**src/rtl/fetch_stage.sv**
```systemverilog
// Instruction fetch stage: PC register, IF/ID pipeline register and a small
// control FSM. Optional perf counters are enabled with FETCH_PERF_COUNT_EN.
module fetch_stage #(
   parameter int                     PC_WIDTH    = 16,
   parameter int                     INSTR_WIDTH = 16,
   parameter logic [PC_WIDTH-1:0]    RESET_PC    = '0,
   parameter logic [INSTR_WIDTH-1:0] NOP_INSTR   = '0
) (
   input  logic                   clock,
   input  logic                   reset,
   input  logic                   stall_ctrl,
   input  logic                   flush_ctrl,
   input  logic [PC_WIDTH-1:0]    branch_target,
   input  logic [INSTR_WIDTH-1:0] instr_in,
   output logic [PC_WIDTH-1:0]    pc_out,
   output logic [INSTR_WIDTH-1:0] if_id_instr,
   output logic [PC_WIDTH-1:0]    if_id_pc,
   output logic                   if_id_valid,
   output logic [1:0]             fetch_state
`ifdef FETCH_PERF_COUNT_EN
   ,
   output logic [15:0]            stall_cycles,
   output logic [15:0]            flush_count
`endif
);

   typedef enum logic [1:0] {
      ST_START    = 2'd0,
      ST_RUN      = 2'd1,
      ST_HOLD     = 2'd2,
      ST_REDIRECT = 2'd3
   } state_t;

   localparam logic [PC_WIDTH-1:0] PC_ONE   = {{(PC_WIDTH-1){1'b0}}, 1'b1};
   localparam logic [15:0]         CNT_MAX  = 16'hFFFF;
   localparam logic [15:0]         CNT_ONE  = 16'd1;

   state_t state;

   assign fetch_state = state;

   // Priority: reset > flush > stall > normal fetch. Stall holds every
   // register, so only the state changes in that branch.
   always_ff @(posedge clock) begin
      if (reset) begin
         state       <= ST_START;
         pc_out      <= RESET_PC;
         if_id_instr <= NOP_INSTR;
         if_id_pc    <= '0;
         if_id_valid <= 1'b0;
      end else if (flush_ctrl) begin
         state       <= ST_REDIRECT;
         pc_out      <= branch_target;
         if_id_instr <= NOP_INSTR;
         if_id_pc    <= '0;
         if_id_valid <= 1'b0;
      end else if (stall_ctrl) begin
         state       <= ST_HOLD;
      end else begin
         state       <= ST_RUN;
         pc_out      <= pc_out + PC_ONE;
         if_id_instr <= instr_in;
         if_id_pc    <= pc_out;
         if_id_valid <= 1'b1;
      end
   end

`ifdef FETCH_PERF_COUNT_EN
   // Both counters saturate rather than wrap so a long run never reads low.
   always_ff @(posedge clock) begin
      if (reset) begin
         stall_cycles <= '0;
         flush_count  <= '0;
      end else if (flush_ctrl) begin
         if (flush_count != CNT_MAX) flush_count <= flush_count + CNT_ONE;
      end else if (stall_ctrl) begin
         if (stall_cycles != CNT_MAX) stall_cycles <= stall_cycles + CNT_ONE;
      end
   end
`endif

endmodule

```
**config.mk**
```make
export PLATFORM = asap7
export DESIGN_NAME = fetch_stage
export DESIGN_NICKNAME = d
export VERILOG_FILES = /design/src/rtl/fetch_stage.sv
export SDC_FILE = /design/constraint.sdc
export NUM_CORES = 1
export LEC_CHECK = 0
export ABC_AREA = 1
export BUFFER_PORTS_ARGS = -buffer_cell BUFx4_ASAP7_75t_R
export CAP_MARGIN = 5
export CORE_MARGIN = 1.2
export CORE_UTILIZATION = 36
export CORNER = BC
export CTS_CLUSTER_SIZE = 16
export DETAILED_ROUTE_END_ITERATION = 16
export PLACE_DENSITY = 0.66
export SLEW_MARGIN = 5
export SYNTH_ARGS = -nofsm -noshare
export SYNTH_HDL_FRONTEND = slang
export SYNTH_SLANG_ARGS = --single-unit
```
**constraint.sdc**
```tcl
# times in ps, capacitances in fF
create_clock -name clock -period 160 [get_ports clock]
set_clock_uncertainty 10 [all_clocks]
set_input_delay 8 -clock clock [delete_from_list [all_inputs] [get_ports clock]]
set_output_delay 8 -clock clock [all_outputs]
set_load 0.5 [all_outputs]
```
# [Yosys cells after proc, flatten, opt, wreduce, memory -nomap -nowiden]
# Index checks and enable logic that the tools add are counted.
[op_classes] addsub=1 eq_ne=1 mux=4 reduce_logical=1
[op_table] operator="$mux W16" n=2
[op_table] operator="$add A16 B1 Y16 const B" n=1
[op_table] operator="$mux W2" n=2
[op_table] operator="$ne A2 B1 Y1 const B" n=1
[op_table] operator="$reduce_or A2 Y1" n=1
[totals] reg_bits=51 inputBits=36 output_inout_bits=51 elab_cells=12

# [Logic depth before layout (Yosys ltp)]
# Gate-level depths: netlist (run 1).
[logic_depth] depth_word=3 depth_mapped=7 ltp_nobuf=7

# [Worst setup path after synthesis (run 1)]
# Ideal clock, no wire load.
[synth_timing] path_type="register to register" start="reg pc_out[0]" end="reg pc_out[13]" setup_ps=11.6 arrival_ps=144.6 required_time_ps=138.4 path_slack_ps=-6.2 stages_incl_launch_ff=8 path_buffers=0 period_less_slack_ps=166.2 path_cell_list="DFFHQNx1 NOR2x2 NAND2x2 NOR2x1 NAND2x1 AOI21x1 NAND2x1 AOI21x1"
[synth_between] elab_chain_cells=3
[synth_lines] item="start: declaration" line="15" text="output logic [PC_WIDTH-1:0] pc_out,"
[synth_lines] item="start signal: assignment" line="53" text="pc_out <= branch_target;"
[synth_lines] item="start signal: assignment" line="61" text="pc_out <= pc_out + PC_ONE;"
[synth_lines] item="$add A16 B1 Y16" line="61"
[synth_lines] item="$mux W16" line="57" text="end else if (stall_ctrl) begin"
[synth_lines] item="$mux W16" line="51" text="end else if (flush_ctrl) begin"
# No other way between the ends. The select of a mux whose other input is x is not followed.
# A chain may end at the register's enable or synchronous reset.

# [Final worst setup path (run 1)]
[layout_timing] start="reg pc_out[2]" end="reg pc_out[9]"
# The elaborated chain is that of the path after synthesis.

==> results of run 1 <==
[worst max path at each step]
| stage | slack (ps) | end | from | depth (start not counted) |
|---|---|---|---|---|
| 6_report | -5 | pc_out[9]$_SDFFE_PP0P_ | pc_out[2]$_SDFFE_PP0P_ | 7 |
| 5_1_grt | -9 | pc_out[10]$_SDFFE_PP0P_ | pc_out[0]$_SDFFE_PP0P_ | 8 |
| 4_1_cts | -5 | pc_out[9]$_SDFFE_PP0P_ | pc_out[3]$_SDFFE_PP0P_ | 7 |
| 3_5_place_dp | -5 | pc_out[8]$_SDFFE_PP0P_ | pc_out[3]$_SDFFE_PP0P_ | 6 |
| 3_3_place_gp | -3 | pc_out[12]$_SDFFE_PP0P_ | pc_out[3]$_SDFFE_PP0P_ | 7 |
| 2_1_floorplan | -2 | pc_out[13]$_SDFFE_PP0P_ | pc_out[0]$_SDFFE_PP0P_ | 7 |
[state kept, by name, indices dropped and copies added, names as in the netlist]
signal	count
if_id_valid	1
if_id_pc	16
if_id_instr	16
pc_out	16
fetch_state	2
[placed cells by master (no fill, tap or decap), drive strengths merged, types with 3 or more instances in the layout]
| cell type | n |
|---|---|
| BUF | 215 |
| OA21 | 69 |
| INV | 58 |
| DFFHQN | 51 |
| NOR2 | 26 |
| NAND2 | 25 |
| AOI21 | 18 |
| AOI22 | 11 |
| AND2 | 5 |
| OAI21 | 5 |
| AO22 | 3 |
[critical path: cells and delay by family, from the launching register on]
family | cells | cell delay, ps
AND/OR/NAND/NOR | 6 | 85
flip-flops | 1 | 48
AO/OA/AOI/OAI | 1 | 9
[layout make-up]
cell class	instances	area, um2	share of cell area
Clock inverter	1	0.102	0.00177
Timing Repair Buffer	208	18.5	0.322
Tap cell	72	2.10	0.0365
Clock buffer	7	0.919	0.0160
Sequential cell	51	14.9	0.259
Multi-Input combinational cell	170	18.2	0.316
Inverter	57	2.78	0.0484
[metal layers]
metal / vias to the layer above / wire length (um) / track usage
M1: 1335 / - / -
M6: 0 / 0 / 0
M7: - / 0 / 0
M2: 1667 / 345 / 0.154
M3: 141 / 430 / 0.152
M4: 40 / 88 / 0.0244
M5: 0 / 31 / 0.0171
[through the flow]
| step | instances | hold slack (ps) | total power, uW | instance area [um2] |
|---|---|---|---|---|
| 3_5_place_dp | 458 | 14.4 | 753 | 48.5 |
| 6_report | 566 | 1.89 | 1110 | 57.5 |
| 2_1_floorplan | 293 | 0.748 | 658 | 36.8 |
| 5_1_grt | 566 | 1.40 | 1140 | 57.5 |
| 4_1_cts | 561 | 1.20 | 1110 | 56.8 |
| 3_3_place_gp | 458 | 14.1 | 752 | 48.5 |
[power groups by stage]
stage	Combinational, uW	Sequential, uW	Clock (uW)
after global routing	292	519	333
after detailed placement	217	535	0
after floorplan	121	537	0
after CTS	274	517	321
final	279	517	316
after global placement	217	535	0
[timing repair]
action | CTS | global route
pin swaps | 6 | 4
setup buffers | 8 | 5
hold buffers | 88 | 0
gates resized for setup | 11 | 11
hold endpoints to repair | 34 | 0
endpoints found under the setup margin | 18 | 21
cloned | 0 | 0
[logic make-up (layout without fill, tap and decap cells)]
family	count (synthesis)	count (layout)	synth area share
and+or+nand+nor	60	60	0.159
AOI/OAI and AO/OA	109	109	0.327
buffers and inverters	72	273	0.105
xor gates and xnor gates	1	1	0.00436
DFF	51	51	0.405
==> flow_results.xml, run 1 <==
<?xml version="1.0" encoding="UTF-8"?>
<metrics>
  <group name="worst_hold_path">
    <metric name="worst_hold_startpoint" unit="">reset</metric>
    <metric name="holdPathEnd" unit="">fetch_state[0]$_SDFF_PP0_</metric>
    <metric name="worst_hold_path_type" unit="">input port to flip-flop</metric>
    <metric name="hold_depth" unit="">5</metric>
  </group>
  <group name="clock_tree">
    <metric name="cts_root_buffer" unit="">BUFx2_ASAP7_75t_R</metric>
    <metric name="worstSkewPairLatency" unit="ps">44</metric>
    <metric name="clkSlewWorstSetupHoldPaths" unit="ps">35</metric>
    <metric name="cts_num_sinks" unit="">51</metric>
    <metric name="htree_levels" unit="">2</metric>
    <metric name="clock_tree.buffer_depth" unit="">2</metric>
    <metric name="cts_inserted_buffers" unit="">5</metric>
    <metric name="tritoncts" unit="">built</metric>
  </group>
  <group name="layout">
    <metric name="area_delta_synth_final" unit="%">56.4</metric>
    <metric name="final_layout_size_suffix_gt1_frac" unit="">0.646</metric>
    <metric name="layout.core_utilization" unit="">0.589</metric>
    <metric name="nNetsFinal" unit="">529</metric>
    <metric name="nFillCells" unit="">531</metric>
    <metric name="antennaDiodeCount" unit="">0</metric>
  </group>
  <group name="worst_setup_path">
    <metric name="timing.critical_path.cells" unit="">NOR2x1 &gt; NAND2x2 &gt; NOR2x2 &gt; NAND2x2 &gt; AND2x2 &gt; NAND2x1 &gt; AOI21x1</metric>
    <metric name="cp_max_fo" unit="">5</metric>
    <metric name="worstSetupPathType" unit="">flip-flop to flip-flop</metric>
    <metric name="r2r_end" unit="">pc_out[9]$_SDFFE_PP0P_</metric>
    <metric name="timing.rr.start" unit="">pc_out[2]$_SDFFE_PP0P_</metric>
    <metric name="critical_path_arrival" unit="ps">187</metric>
    <metric name="cpMostUsedCell" unit="">NAND2x2_ASAP7_75t_R</metric>
    <metric name="cpPeakStageDelay" unit="ps">48</metric>
    <metric name="regToRegSetupSlack" unit="ps">-5</metric>
    <metric name="crit_path_start_kind" unit="">flip-flop</metric>
    <metric name="timing.critical_path.to_type" unit="">flip-flop</metric>
    <metric name="worst_ep_required_time" unit="ps">182</metric>
    <metric name="worst-r2r-cell-count" unit="">7</metric>
    <metric name="slowest_stage" unit="">DFFHQNx1_ASAP7_75t_R</metric>
  </group>
  <group name="synthesis">
    <metric name="postSynthCellCount" unit="">293</metric>
    <metric name="synth.largest_area_cell" unit="">DFFHQNx1_ASAP7_75t_R</metric>
    <metric name="ys.flop_type" unit="">DFFHQNx1_ASAP7_75t_R</metric>
    <metric name="syn-num-nets" unit="">329</metric>
    <metric name="synth-seq-area-share" unit="">0.405</metric>
    <metric name="synthesis_warning_total" unit="">1</metric>
    <metric name="post_synth_instance_area" unit="um2">36.8</metric>
    <metric name="ys_types" unit="">24</metric>
    <metric name="syn_area_per_cell" unit="um2">0.125</metric>
    <metric name="synthMostInstantiatedCell" unit="">OA21x2_ASAP7_75t_R</metric>
    <metric name="synthesis_stage_register_bit_count" unit="">51</metric>
    <metric name="share_of_async_settable_or_async_resettable_flops_after_synthesis" unit="">0</metric>
    <metric name="leading_cell_types_by_count_after_synthesis" unit="">69 x OA21x2_ASAP7_75t_R, 52 x INVx1_ASAP7_75t_R, 51 x DFFHQNx1_ASAP7_75t_R, 23 x NAND2x1_ASAP7_75t_R, 19 x NOR2x1_ASAP7_75t_R</metric>
    <metric name="yosysTopAreaCellShare" unit="">0.405</metric>
    <metric name="netlist_top_cells_area" unit="">DFFHQNx1_ASAP7_75t_R 40%, OA21x2_ASAP7_75t_R 19%, INVx1_ASAP7_75t_R 6.2%</metric>
  </group>
  <group name="run">
    <metric name="timing.max_cap.violations" unit="">0</metric>
  </group>
  <group name="sta">
    <metric name="report.final.hold_viol_count" unit="">0</metric>
    <metric name="setup_viol" unit="">8</metric>
    <metric name="drv_slew" unit="">0</metric>
    <metric name="final.setup.tns" unit="ps">-23.2</metric>
    <metric name="timing_worst_slew_pin_value" unit="ps">59.0</metric>
    <metric name="grt_setup_unrepaired" unit="">true</metric>
    <metric name="final_min_period_over_clock_period" unit="">1.03</metric>
    <metric name="slew_headroom" unit="">0.816</metric>
    <metric name="worst_slack" unit="ps">-5.38</metric>
    <metric name="maxClockFrequency" unit="MHz">6050</metric>
    <metric name="finalCriticalPeriod" unit="ps">165</metric>
  </group>
  <group name="placed_design">
    <metric name="dp_hpwl" unit="um">625</metric>
    <metric name="final_gp_congestion" unit="">0.526</metric>
    <metric name="pre_cts_slack" unit="ps">-5.14</metric>
    <metric name="count_of_buffers_inserted_at_the_top_level_ports" unit="">86</metric>
  </group>
  <group name="power_and_ir_drop">
    <metric name="leakagePower" unit="uW">0.0379</metric>
    <metric name="power.combinational.fraction" unit="">0.251</metric>
    <metric name="power.sequential.fraction" unit="">0.465</metric>
    <metric name="internal_power" unit="uW">821</metric>
    <metric name="worst_ir_drop_vdd" unit="mV">5.14</metric>
    <metric name="clock_power_share" unit="">0.284</metric>
    <metric name="power.switching" unit="uW">291</metric>
    <metric name="power_per_cell_area" unit="nW/um2">19300</metric>
    <metric name="power.switching_fraction" unit="">0.262</metric>
  </group>
  <group name="routing">
    <metric name="drtIter0Drc" unit="">32</metric>
    <metric name="wl_per_cell" unit="um">1.58</metric>
    <metric name="postRouteWirelength" unit="um">897</metric>
    <metric name="firstDrtPassIters" unit="">4</metric>
    <metric name="postRouteAntennaNets" unit="">0</metric>
    <metric name="via_count" unit="">3183</metric>
    <metric name="routed_via_density" unit="">5.62</metric>
    <metric name="drt_drc_violations_left" unit="">0</metric>
  </group>
  <group name="floorplanning">
    <metric name="area_of_the_die" unit="um2">156</metric>
    <metric name="initial_cell_density_of_the_core" unit="">0.376</metric>
    <metric name="pin_count" unit="">87</metric>
    <metric name="coreArea" unit="um2">97.6</metric>
    <metric name="die_w" unit="um">12.5</metric>
    <metric name="fp.dieH" unit="um">12.5</metric>
    <metric name="rows" unit="">36</metric>
  </group>
  <group name="grt">
    <metric name="global_route_wire_length_before_repair" unit="mm">1.47</metric>
    <metric name="grt_max_degree" unit="">35</metric>
    <metric name="global_route_total_usage_across_every_layer" unit="">0.0717</metric>
    <metric name="first_global_vias" unit="">3198</metric>
    <metric name="grt_overflow_total" unit="">0</metric>
  </group>
  <group name="run_status">
    <metric name="run_status" unit="">finished with violations</metric>
    <metric name="violations" unit="">negative setup slack</metric>
  </group>
</metrics>
Note: power is estimated with default switching activity, not from simulation.
==> run 2: changes to the inputs <==
RECOVER_POWER = 25   (was unset)
==> flow_results.xml, run 2 (synthesized netlist as in run 1, its figures left out) <==
<?xml version="1.0" encoding="UTF-8"?>
<metrics>
  <group name="worst_setup_path">
    <metric name="timing.critical_path.cells" unit="">NOR2x1 &gt; NAND2x2 &gt; NOR2x2 &gt; NAND2x2 &gt; AND2x2 &gt; NAND2x1 &gt; AOI21x1</metric>
    <metric name="timing.critical_path.to_type" unit="">flip-flop</metric>
    <metric name="worstSetupPathType" unit="">flip-flop to flip-flop</metric>
    <metric name="slowest_stage" unit="">DFFHQNx1_ASAP7_75t_R</metric>
    <metric name="critical_path_arrival" unit="ps">187</metric>
    <metric name="crit_path_start_kind" unit="">flip-flop</metric>
    <metric name="cpMostUsedCell" unit="">NAND2x2_ASAP7_75t_R</metric>
    <metric name="worst_ep_required_time" unit="ps">182</metric>
    <metric name="cp_max_fo" unit="">5</metric>
    <metric name="cpPeakStageDelay" unit="ps">48</metric>
    <metric name="worst-r2r-cell-count" unit="">7</metric>
  </group>
  <group name="sta">
    <metric name="worst_slack" unit="ps">-5.54</metric>
    <metric name="report.final.hold_viol_count" unit="">0</metric>
    <metric name="timing_worst_slew_pin_value" unit="ps">98.0</metric>
    <metric name="maxClockFrequency" unit="MHz">6040</metric>
    <metric name="final_min_period_over_clock_period" unit="">1.03</metric>
    <metric name="setup_viol" unit="">8</metric>
    <metric name="grt_setup_unrepaired" unit="">true</metric>
    <metric name="drv_slew" unit="">0</metric>
    <metric name="finalCriticalPeriod" unit="ps">166</metric>
    <metric name="slew_headroom" unit="">0.694</metric>
  </group>
  <group name="routing">
    <metric name="firstDrtPassIters" unit="">4</metric>
    <metric name="wl_per_cell" unit="um">1.58</metric>
    <metric name="routed_via_density" unit="">5.62</metric>
    <metric name="drtIter0Drc" unit="">32</metric>
    <metric name="postRouteWirelength" unit="um">896</metric>
    <metric name="postRouteAntennaNets" unit="">0</metric>
    <metric name="drt_drc_violations_left" unit="">0</metric>
    <metric name="wl_m3" unit="um">430</metric>
    <metric name="wl_m2" unit="um">346</metric>
    <metric name="routed-wl-m4" unit="um">87</metric>
    <metric name="via_count" unit="">3183</metric>
  </group>
  <group name="grt">
    <metric name="grt_overflow_total" unit="">0</metric>
    <metric name="global_route_total_usage_across_every_layer" unit="">0.0717</metric>
    <metric name="first_global_vias" unit="">3198</metric>
    <metric name="global_route_wire_length_before_repair" unit="mm">1.47</metric>
    <metric name="grt_max_degree" unit="">35</metric>
  </group>
  <group name="floorplanning">
    <metric name="rows" unit="">36</metric>
    <metric name="area_of_the_die" unit="um2">156</metric>
    <metric name="initial_cell_density_of_the_core" unit="">0.376</metric>
    <metric name="die_w" unit="um">12.5</metric>
    <metric name="fp.dieH" unit="um">12.5</metric>
    <metric name="pin_count" unit="">87</metric>
    <metric name="coreArea" unit="um2">97.6</metric>
  </group>
  <group name="run">
    <metric name="timing.max_cap.violations" unit="">0</metric>
  </group>
  <group name="layout">
    <metric name="mostFrequentLayoutCells" unit="">94 x BUFx2_ASAP7_75t_R, 83 x BUFx4_ASAP7_75t_R, 69 x OA21x2_ASAP7_75t_R</metric>
    <metric name="finish.instance_area" unit="um2">57.4</metric>
    <metric name="area_delta_synth_final" unit="%">56.2</metric>
    <metric name="largestRegisters" unit="">if_id_instr: 16 flops, if_id_pc: 16 flops, pc_out: 16 flops</metric>
    <metric name="nNetsFinal" unit="">529</metric>
    <metric name="multi_input_area" unit="um2">18.2</metric>
    <metric name="most_common_cell_after_layout_fill_and_taps_aside" unit="">BUFx2_ASAP7_75t_R</metric>
    <metric name="nFillCells" unit="">532</metric>
    <metric name="area_used_by_sequential_logic_in_the_layout" unit="um2">14.9</metric>
    <metric name="final_layout_size_suffix_gt1_frac" unit="">0.646</metric>
    <metric name="antennaDiodeCount" unit="">0</metric>
  </group>
  <group name="clock_tree">
    <metric name="clkSlewWorstSetupHoldPaths" unit="ps">36</metric>
    <metric name="htree_levels" unit="">2</metric>
    <metric name="cts_root_buffer" unit="">BUFx2_ASAP7_75t_R</metric>
    <metric name="clock_tree.buffer_depth" unit="">2</metric>
    <metric name="cts_inserted_buffers" unit="">5</metric>
    <metric name="tritoncts" unit="">built</metric>
    <metric name="worstSkewPairLatency" unit="ps">44</metric>
    <metric name="cts_num_sinks" unit="">51</metric>
  </group>
  <group name="power_and_ir_drop">
    <metric name="internal_power" unit="uW">821</metric>
    <metric name="leakagePower" unit="uW">0.0378</metric>
    <metric name="power.switching" unit="uW">291</metric>
    <metric name="power_per_cell_area" unit="nW/um2">19400</metric>
    <metric name="finalPower" unit="uW">1110</metric>
    <metric name="power.sequential.fraction" unit="">0.465</metric>
    <metric name="power.switching_fraction" unit="">0.262</metric>
    <metric name="clock_power_share" unit="">0.284</metric>
    <metric name="power.combinational.fraction" unit="">0.251</metric>
    <metric name="worst_ir_drop_vdd" unit="mV">5.16</metric>
  </group>
  <group name="placed_design">
    <metric name="count_of_buffers_inserted_at_the_top_level_ports" unit="">86</metric>
    <metric name="placement.cell_area" unit="um2">48.5</metric>
    <metric name="dp_hpwl" unit="um">625</metric>
    <metric name="final_gp_congestion" unit="">0.526</metric>
    <metric name="pre_cts_slack" unit="ps">-5.14</metric>
  </group>
  <group name="worst_hold_path">
    <metric name="hold_depth" unit="">5</metric>
    <metric name="worst_hold_path_type" unit="">input port to flip-flop</metric>
  </group>
  <group name="run_status">
    <metric name="run_status" unit="">finished with violations</metric>
    <metric name="violations" unit="">negative setup slack</metric>
  </group>
</metrics>
==> run 2: changes by cell type in the layout (fill, tap and decap cells not counted) <==
cell and delta:
BUFx2_ASAP7_75t_R +1, BUFx6f_ASAP7_75t_R -1
==> run 2: power groups by stage <==
stage | combinational [uW] | sequential (uW) | clock [uW]
4_1_cts | 274 | 517 | 321
6_report | 279 | 517 | 316
2_1_floorplan | 121 | 537 | 0
3_3_place_gp | 217 | 535 | 0
5_1_grt | 293 | 519 | 333
3_5_place_dp | 217 | 535 | 0
==> run 2: what timing repair did <==
item / in CTS / in global routing
hold endpoints to repair: 34 / 0
pin swaps: 6 / 4
gates resized for setup: 11 / 11
hold buffers: 88 / 0
setup buffers: 8 / 5
endpoints found under the setup margin: 18 / 21
==> run 2: per-stage QoR <==
step                      hold slack, ps   util  setup TNS (ps)  std cells
final                               1.79  0.588           -23.7        566
after global routing                1.40  0.588           -74.9        566
after CTS                           1.20  0.582           -22.2        561
after detailed placement            14.4  0.496           -33.7        458
after global placement              14.1  0.496           -10.0        458
after floorplan                    0.748      -           -3.17        293
==> run 2: final timing paths <==
check / startpoint / endpoint / slack [ps]
max: pc_out[2]$_SDFFE_PP0P_ / pc_out[9]$_SDFFE_PP0P_ / -6
min: reset / fetch_state[0]$_SDFF_PP0_ / 2
max reg2reg: pc_out[2]$_SDFFE_PP0P_ / pc_out[9]$_SDFFE_PP0P_ / -6
min reg2reg: if_id_instr[15]$_SDFFE_PP0N_ / if_id_instr[15]$_SDFFE_PP0N_ / 37
==> run 2: metal layers <==
metal  track usage  up-vias  share of wire
M1               -     1335              -
M2           0.154     1671           0.39
M3           0.152      137           0.48
M4          0.0244       40          0.097
M5          0.0171        0          0.035
M6               0        0              0
M7               0        -              0
==> run 2: layout make-up <==
type                       instances  share of cell area
tap                               72              0.0366
clock inverter                     1             0.00178
inverter                          57              0.0485
clock buffer                       7              0.0160
timing repair buffer             208               0.321
sequential                        51               0.260
multi-input combinational        170               0.316
==> run 2: worst max-delay path, delay by kind of cell, from the launching register on <==
kind / cells / cell delay [ps]
AND/OR/NAND/NOR: 6 / 85
flip-flops: 1 / 48
AO/OA/AOI/OAI: 1 / 9
==> run 3: changes to the inputs <==
CORE_MARGIN = unset   (was 1.2)
CORE_UTILIZATION = 47   (was 36)
GPL_TIMING_DRIVEN = 0   (was unset)
PLACE_DENSITY = 0.81   (was 0.66)
==> flow_results.xml, run 3 (synthesized netlist as in run 1, its figures left out) <==
<?xml version="1.0" encoding="UTF-8"?>
<metrics>
  <group name="sta">
    <metric name="final_min_period_over_clock_period" unit="">1.03</metric>
    <metric name="report.final.hold_viol_count" unit="">0</metric>
    <metric name="finalHoldWorstSlack" unit="ps">4.94</metric>
    <metric name="worst_slack" unit="ps">-5.08</metric>
    <metric name="final.setup.tns" unit="ps">-27.8</metric>
    <metric name="finalCriticalPeriod" unit="ps">165</metric>
    <metric name="maxClockFrequency" unit="MHz">6060</metric>
    <metric name="drv_slew" unit="">0</metric>
    <metric name="timing_worst_slew_pin_value" unit="ps">49.6</metric>
    <metric name="slew_headroom" unit="">0.845</metric>
    <metric name="grt_setup_unrepaired" unit="">true</metric>
    <metric name="setup_viol" unit="">10</metric>
  </group>
  <group name="grt">
    <metric name="grt_max_degree" unit="">16</metric>
    <metric name="global_route_wire_length_before_repair" unit="mm">1.46</metric>
    <metric name="grt_overflow_total" unit="">0</metric>
    <metric name="first_global_vias" unit="">3192</metric>
    <metric name="global_route_total_usage_across_every_layer" unit="">0.0937</metric>
  </group>
  <group name="worst_setup_path">
    <metric name="cpMostUsedCell" unit="">NAND2x2_ASAP7_75t_R</metric>
    <metric name="timing.critical_path.cells" unit="">NOR2x1 &gt; NAND2x2 &gt; NOR2x2 &gt; NAND2x2 &gt; AND2x2 &gt; NAND2x1 &gt; AOI21x1</metric>
    <metric name="cpPeakStageDelay" unit="ps">55</metric>
    <metric name="worst_setup_path_start" unit="">pc_out[4]$_SDFFE_PP0P_</metric>
    <metric name="crit_path_start_kind" unit="">flip-flop</metric>
    <metric name="worstSetupPathType" unit="">flip-flop to flip-flop</metric>
    <metric name="timing.critical_path.to_type" unit="">flip-flop</metric>
    <metric name="slowest_stage" unit="">DFFHQNx2_ASAP7_75t_R</metric>
    <metric name="timing.rr.start" unit="">pc_out[4]$_SDFFE_PP0P_</metric>
    <metric name="critical_path_arrival" unit="ps">185</metric>
    <metric name="worst_ep_required_time" unit="ps">180</metric>
    <metric name="cp_max_fo" unit="">5</metric>
  </group>
  <group name="routing">
    <metric name="drt_drc_violations_left" unit="">0</metric>
    <metric name="postRouteAntennaNets" unit="">0</metric>
    <metric name="routed_via_density" unit="">5.79</metric>
    <metric name="postRouteWirelength" unit="um">888</metric>
    <metric name="wl_per_cell" unit="um">1.61</metric>
    <metric name="drtIter0Drc" unit="">27</metric>
    <metric name="via_count" unit="">3198</metric>
    <metric name="firstDrtPassIters" unit="">2</metric>
  </group>
  <group name="clock_tree">
    <metric name="cts_root_buffer" unit="">BUFx2_ASAP7_75t_R</metric>
    <metric name="cts_num_sinks" unit="">51</metric>
    <metric name="cts_inserted_buffers" unit="">5</metric>
    <metric name="htree_levels" unit="">2</metric>
    <metric name="tritoncts" unit="">built</metric>
    <metric name="clkSlewWorstSetupHoldPaths" unit="ps">35</metric>
    <metric name="worstSkewPairLatency" unit="ps">43</metric>
    <metric name="clock_tree.buffer_depth" unit="">2</metric>
  </group>
  <group name="placed_design">
    <metric name="count_of_buffers_inserted_at_the_top_level_ports" unit="">83</metric>
    <metric name="place.detailed.instances" unit="">440</metric>
    <metric name="pre_cts_slack" unit="ps">-11.9</metric>
    <metric name="final_gp_congestion" unit="">0.504</metric>
    <metric name="dp_hpwl" unit="um">612</metric>
  </group>
  <group name="worst_hold_path">
    <metric name="worst_hold_path_type" unit="">input port to flip-flop</metric>
    <metric name="worst_hold_startpoint" unit="">reset</metric>
  </group>
  <group name="floorplanning">
    <metric name="initial_cell_density_of_the_core" unit="">0.483</metric>
    <metric name="rows" unit="">32</metric>
    <metric name="die_w" unit="um">10.8</metric>
    <metric name="fp.dieH" unit="um">10.8</metric>
    <metric name="coreArea" unit="um2">76.0</metric>
    <metric name="area_of_the_die" unit="um2">118</metric>
    <metric name="pin_count" unit="">87</metric>
  </group>
  <group name="layout">
    <metric name="mostFrequentLayoutCells" unit="">106 x BUFx2_ASAP7_75t_R, 83 x BUFx4_ASAP7_75t_R, 69 x OA21x2_ASAP7_75t_R</metric>
    <metric name="layout.core_utilization" unit="">0.736</metric>
    <metric name="area_delta_synth_final" unit="%">52.2</metric>
    <metric name="nFillCells" unit="">385</metric>
    <metric name="largestRegisters" unit="">if_id_instr: 16 flops, if_id_pc: 16 flops, pc_out: 16 flops</metric>
    <metric name="antennaDiodeCount" unit="">0</metric>
    <metric name="final_layout_size_suffix_gt1_frac" unit="">0.625</metric>
    <metric name="nNetsFinal" unit="">524</metric>
    <metric name="layoutNonFillerInstCount" unit="">552</metric>
    <metric name="most_common_cell_after_layout_fill_and_taps_aside" unit="">BUFx2_ASAP7_75t_R</metric>
  </group>
  <group name="run_status">
    <metric name="run_status" unit="">finished with violations</metric>
    <metric name="violations" unit="">negative setup slack</metric>
  </group>
  <group name="power_and_ir_drop">
    <metric name="leakagePower" unit="uW">0.0358</metric>
    <metric name="power_per_cell_area" unit="nW/um2">19200</metric>
    <metric name="worst_ir_drop_vdd" unit="mV">7.61</metric>
  </group>
  <group name="run">
    <metric name="timing.max_cap.violations" unit="">0</metric>
  </group>
</metrics>
[run 3: cell count changes in the layout (fill, tap and decap cells not counted)]
cell	previous run	this run
INVx4_ASAP7_75t_R	2	1
NAND2x1_ASAP7_75t_R	21	22
NAND2x2_ASAP7_75t_R	4	3
BUFx6f_ASAP7_75t_R	5	0
BUFx3_ASAP7_75t_R	29	17
INVx5_ASAP7_75t_R	1	0
INVx2_ASAP7_75t_R	8	3
BUFx4f_ASAP7_75t_R	3	2
BUFx2_ASAP7_75t_R	94	106
INVx1_ASAP7_75t_R	44	51
[run 3: cell type report]
class	count	area [um2]	share of cell area
Timing Repair Buffer	188	16.3	0.292
Tap cell	64	1.87	0.0334
Buffer	15	1.22	0.0219
Multi-Input combinational cell	170	18.1	0.323
Clock inverter	1	0.0729	0.00130
Inverter	57	2.64	0.0472
Sequential cell	51	14.9	0.267
Clock buffer	6	0.802	0.0143
[run 3: timing repair]
item / 4_1_cts / 5_1_grt
setup buffers: 12 / 2
pin swaps: 7 / 12
endpoints found under the hold margin: 38 / 0
setup endpoints to repair: 12 / 19
gates resized for setup: 3 / 3
hold buffers: 91 / 0
[run 3: path summary, 6_finish.rpt]
path	cells past startpoint	endpoint	slack (ps)
max	7	pc_out[9]$_SDFFE_PP0P_	-5
min reg2reg	2	if_id_pc[7]$_SDFFE_PP0N_	37
min	5	fetch_state[0]$_SDFF_PP0_	5
max reg2reg	7	pc_out[9]$_SDFFE_PP0P_	-5
[run 3: metal layers]
metal	routed length, um	global-route usage
M2	341	0.202
M4	66	0.0251
M7	0	0
M5	30	0.0253
M3	450	0.200
M6	0	0
[run 3: power by group]
group | internal (uW) | total [uW] | leakage, uW | switching, uW
registers | 504 | 519 | 0.00841 | 15.4
clock network | 130 | 290 | 0.000723 | 160
logic | 160 | 266 | 0.0267 | 106
[run 3: worst max-delay path, delay by kind of cell, from the launching register on]
kind | cells | cell delay, ps
AOI/OAI and AO/OA | 1 | 9
DFF | 1 | 55
and+or+nand+nor | 6 | 77
[run 3: per-stage QoR]
| step | total power (uW) | cell area, um2 |
|---|---|---|
| 3_3_place_gp | 740 | 47.1 |
| 2_1_floorplan | 658 | 36.8 |
| 3_5_place_dp | 742 | 47.1 |
| 5_1_grt | 1100 | 55.9 |
| 6_report | 1070 | 55.9 |
| 4_1_cts | 1080 | 55.7 |
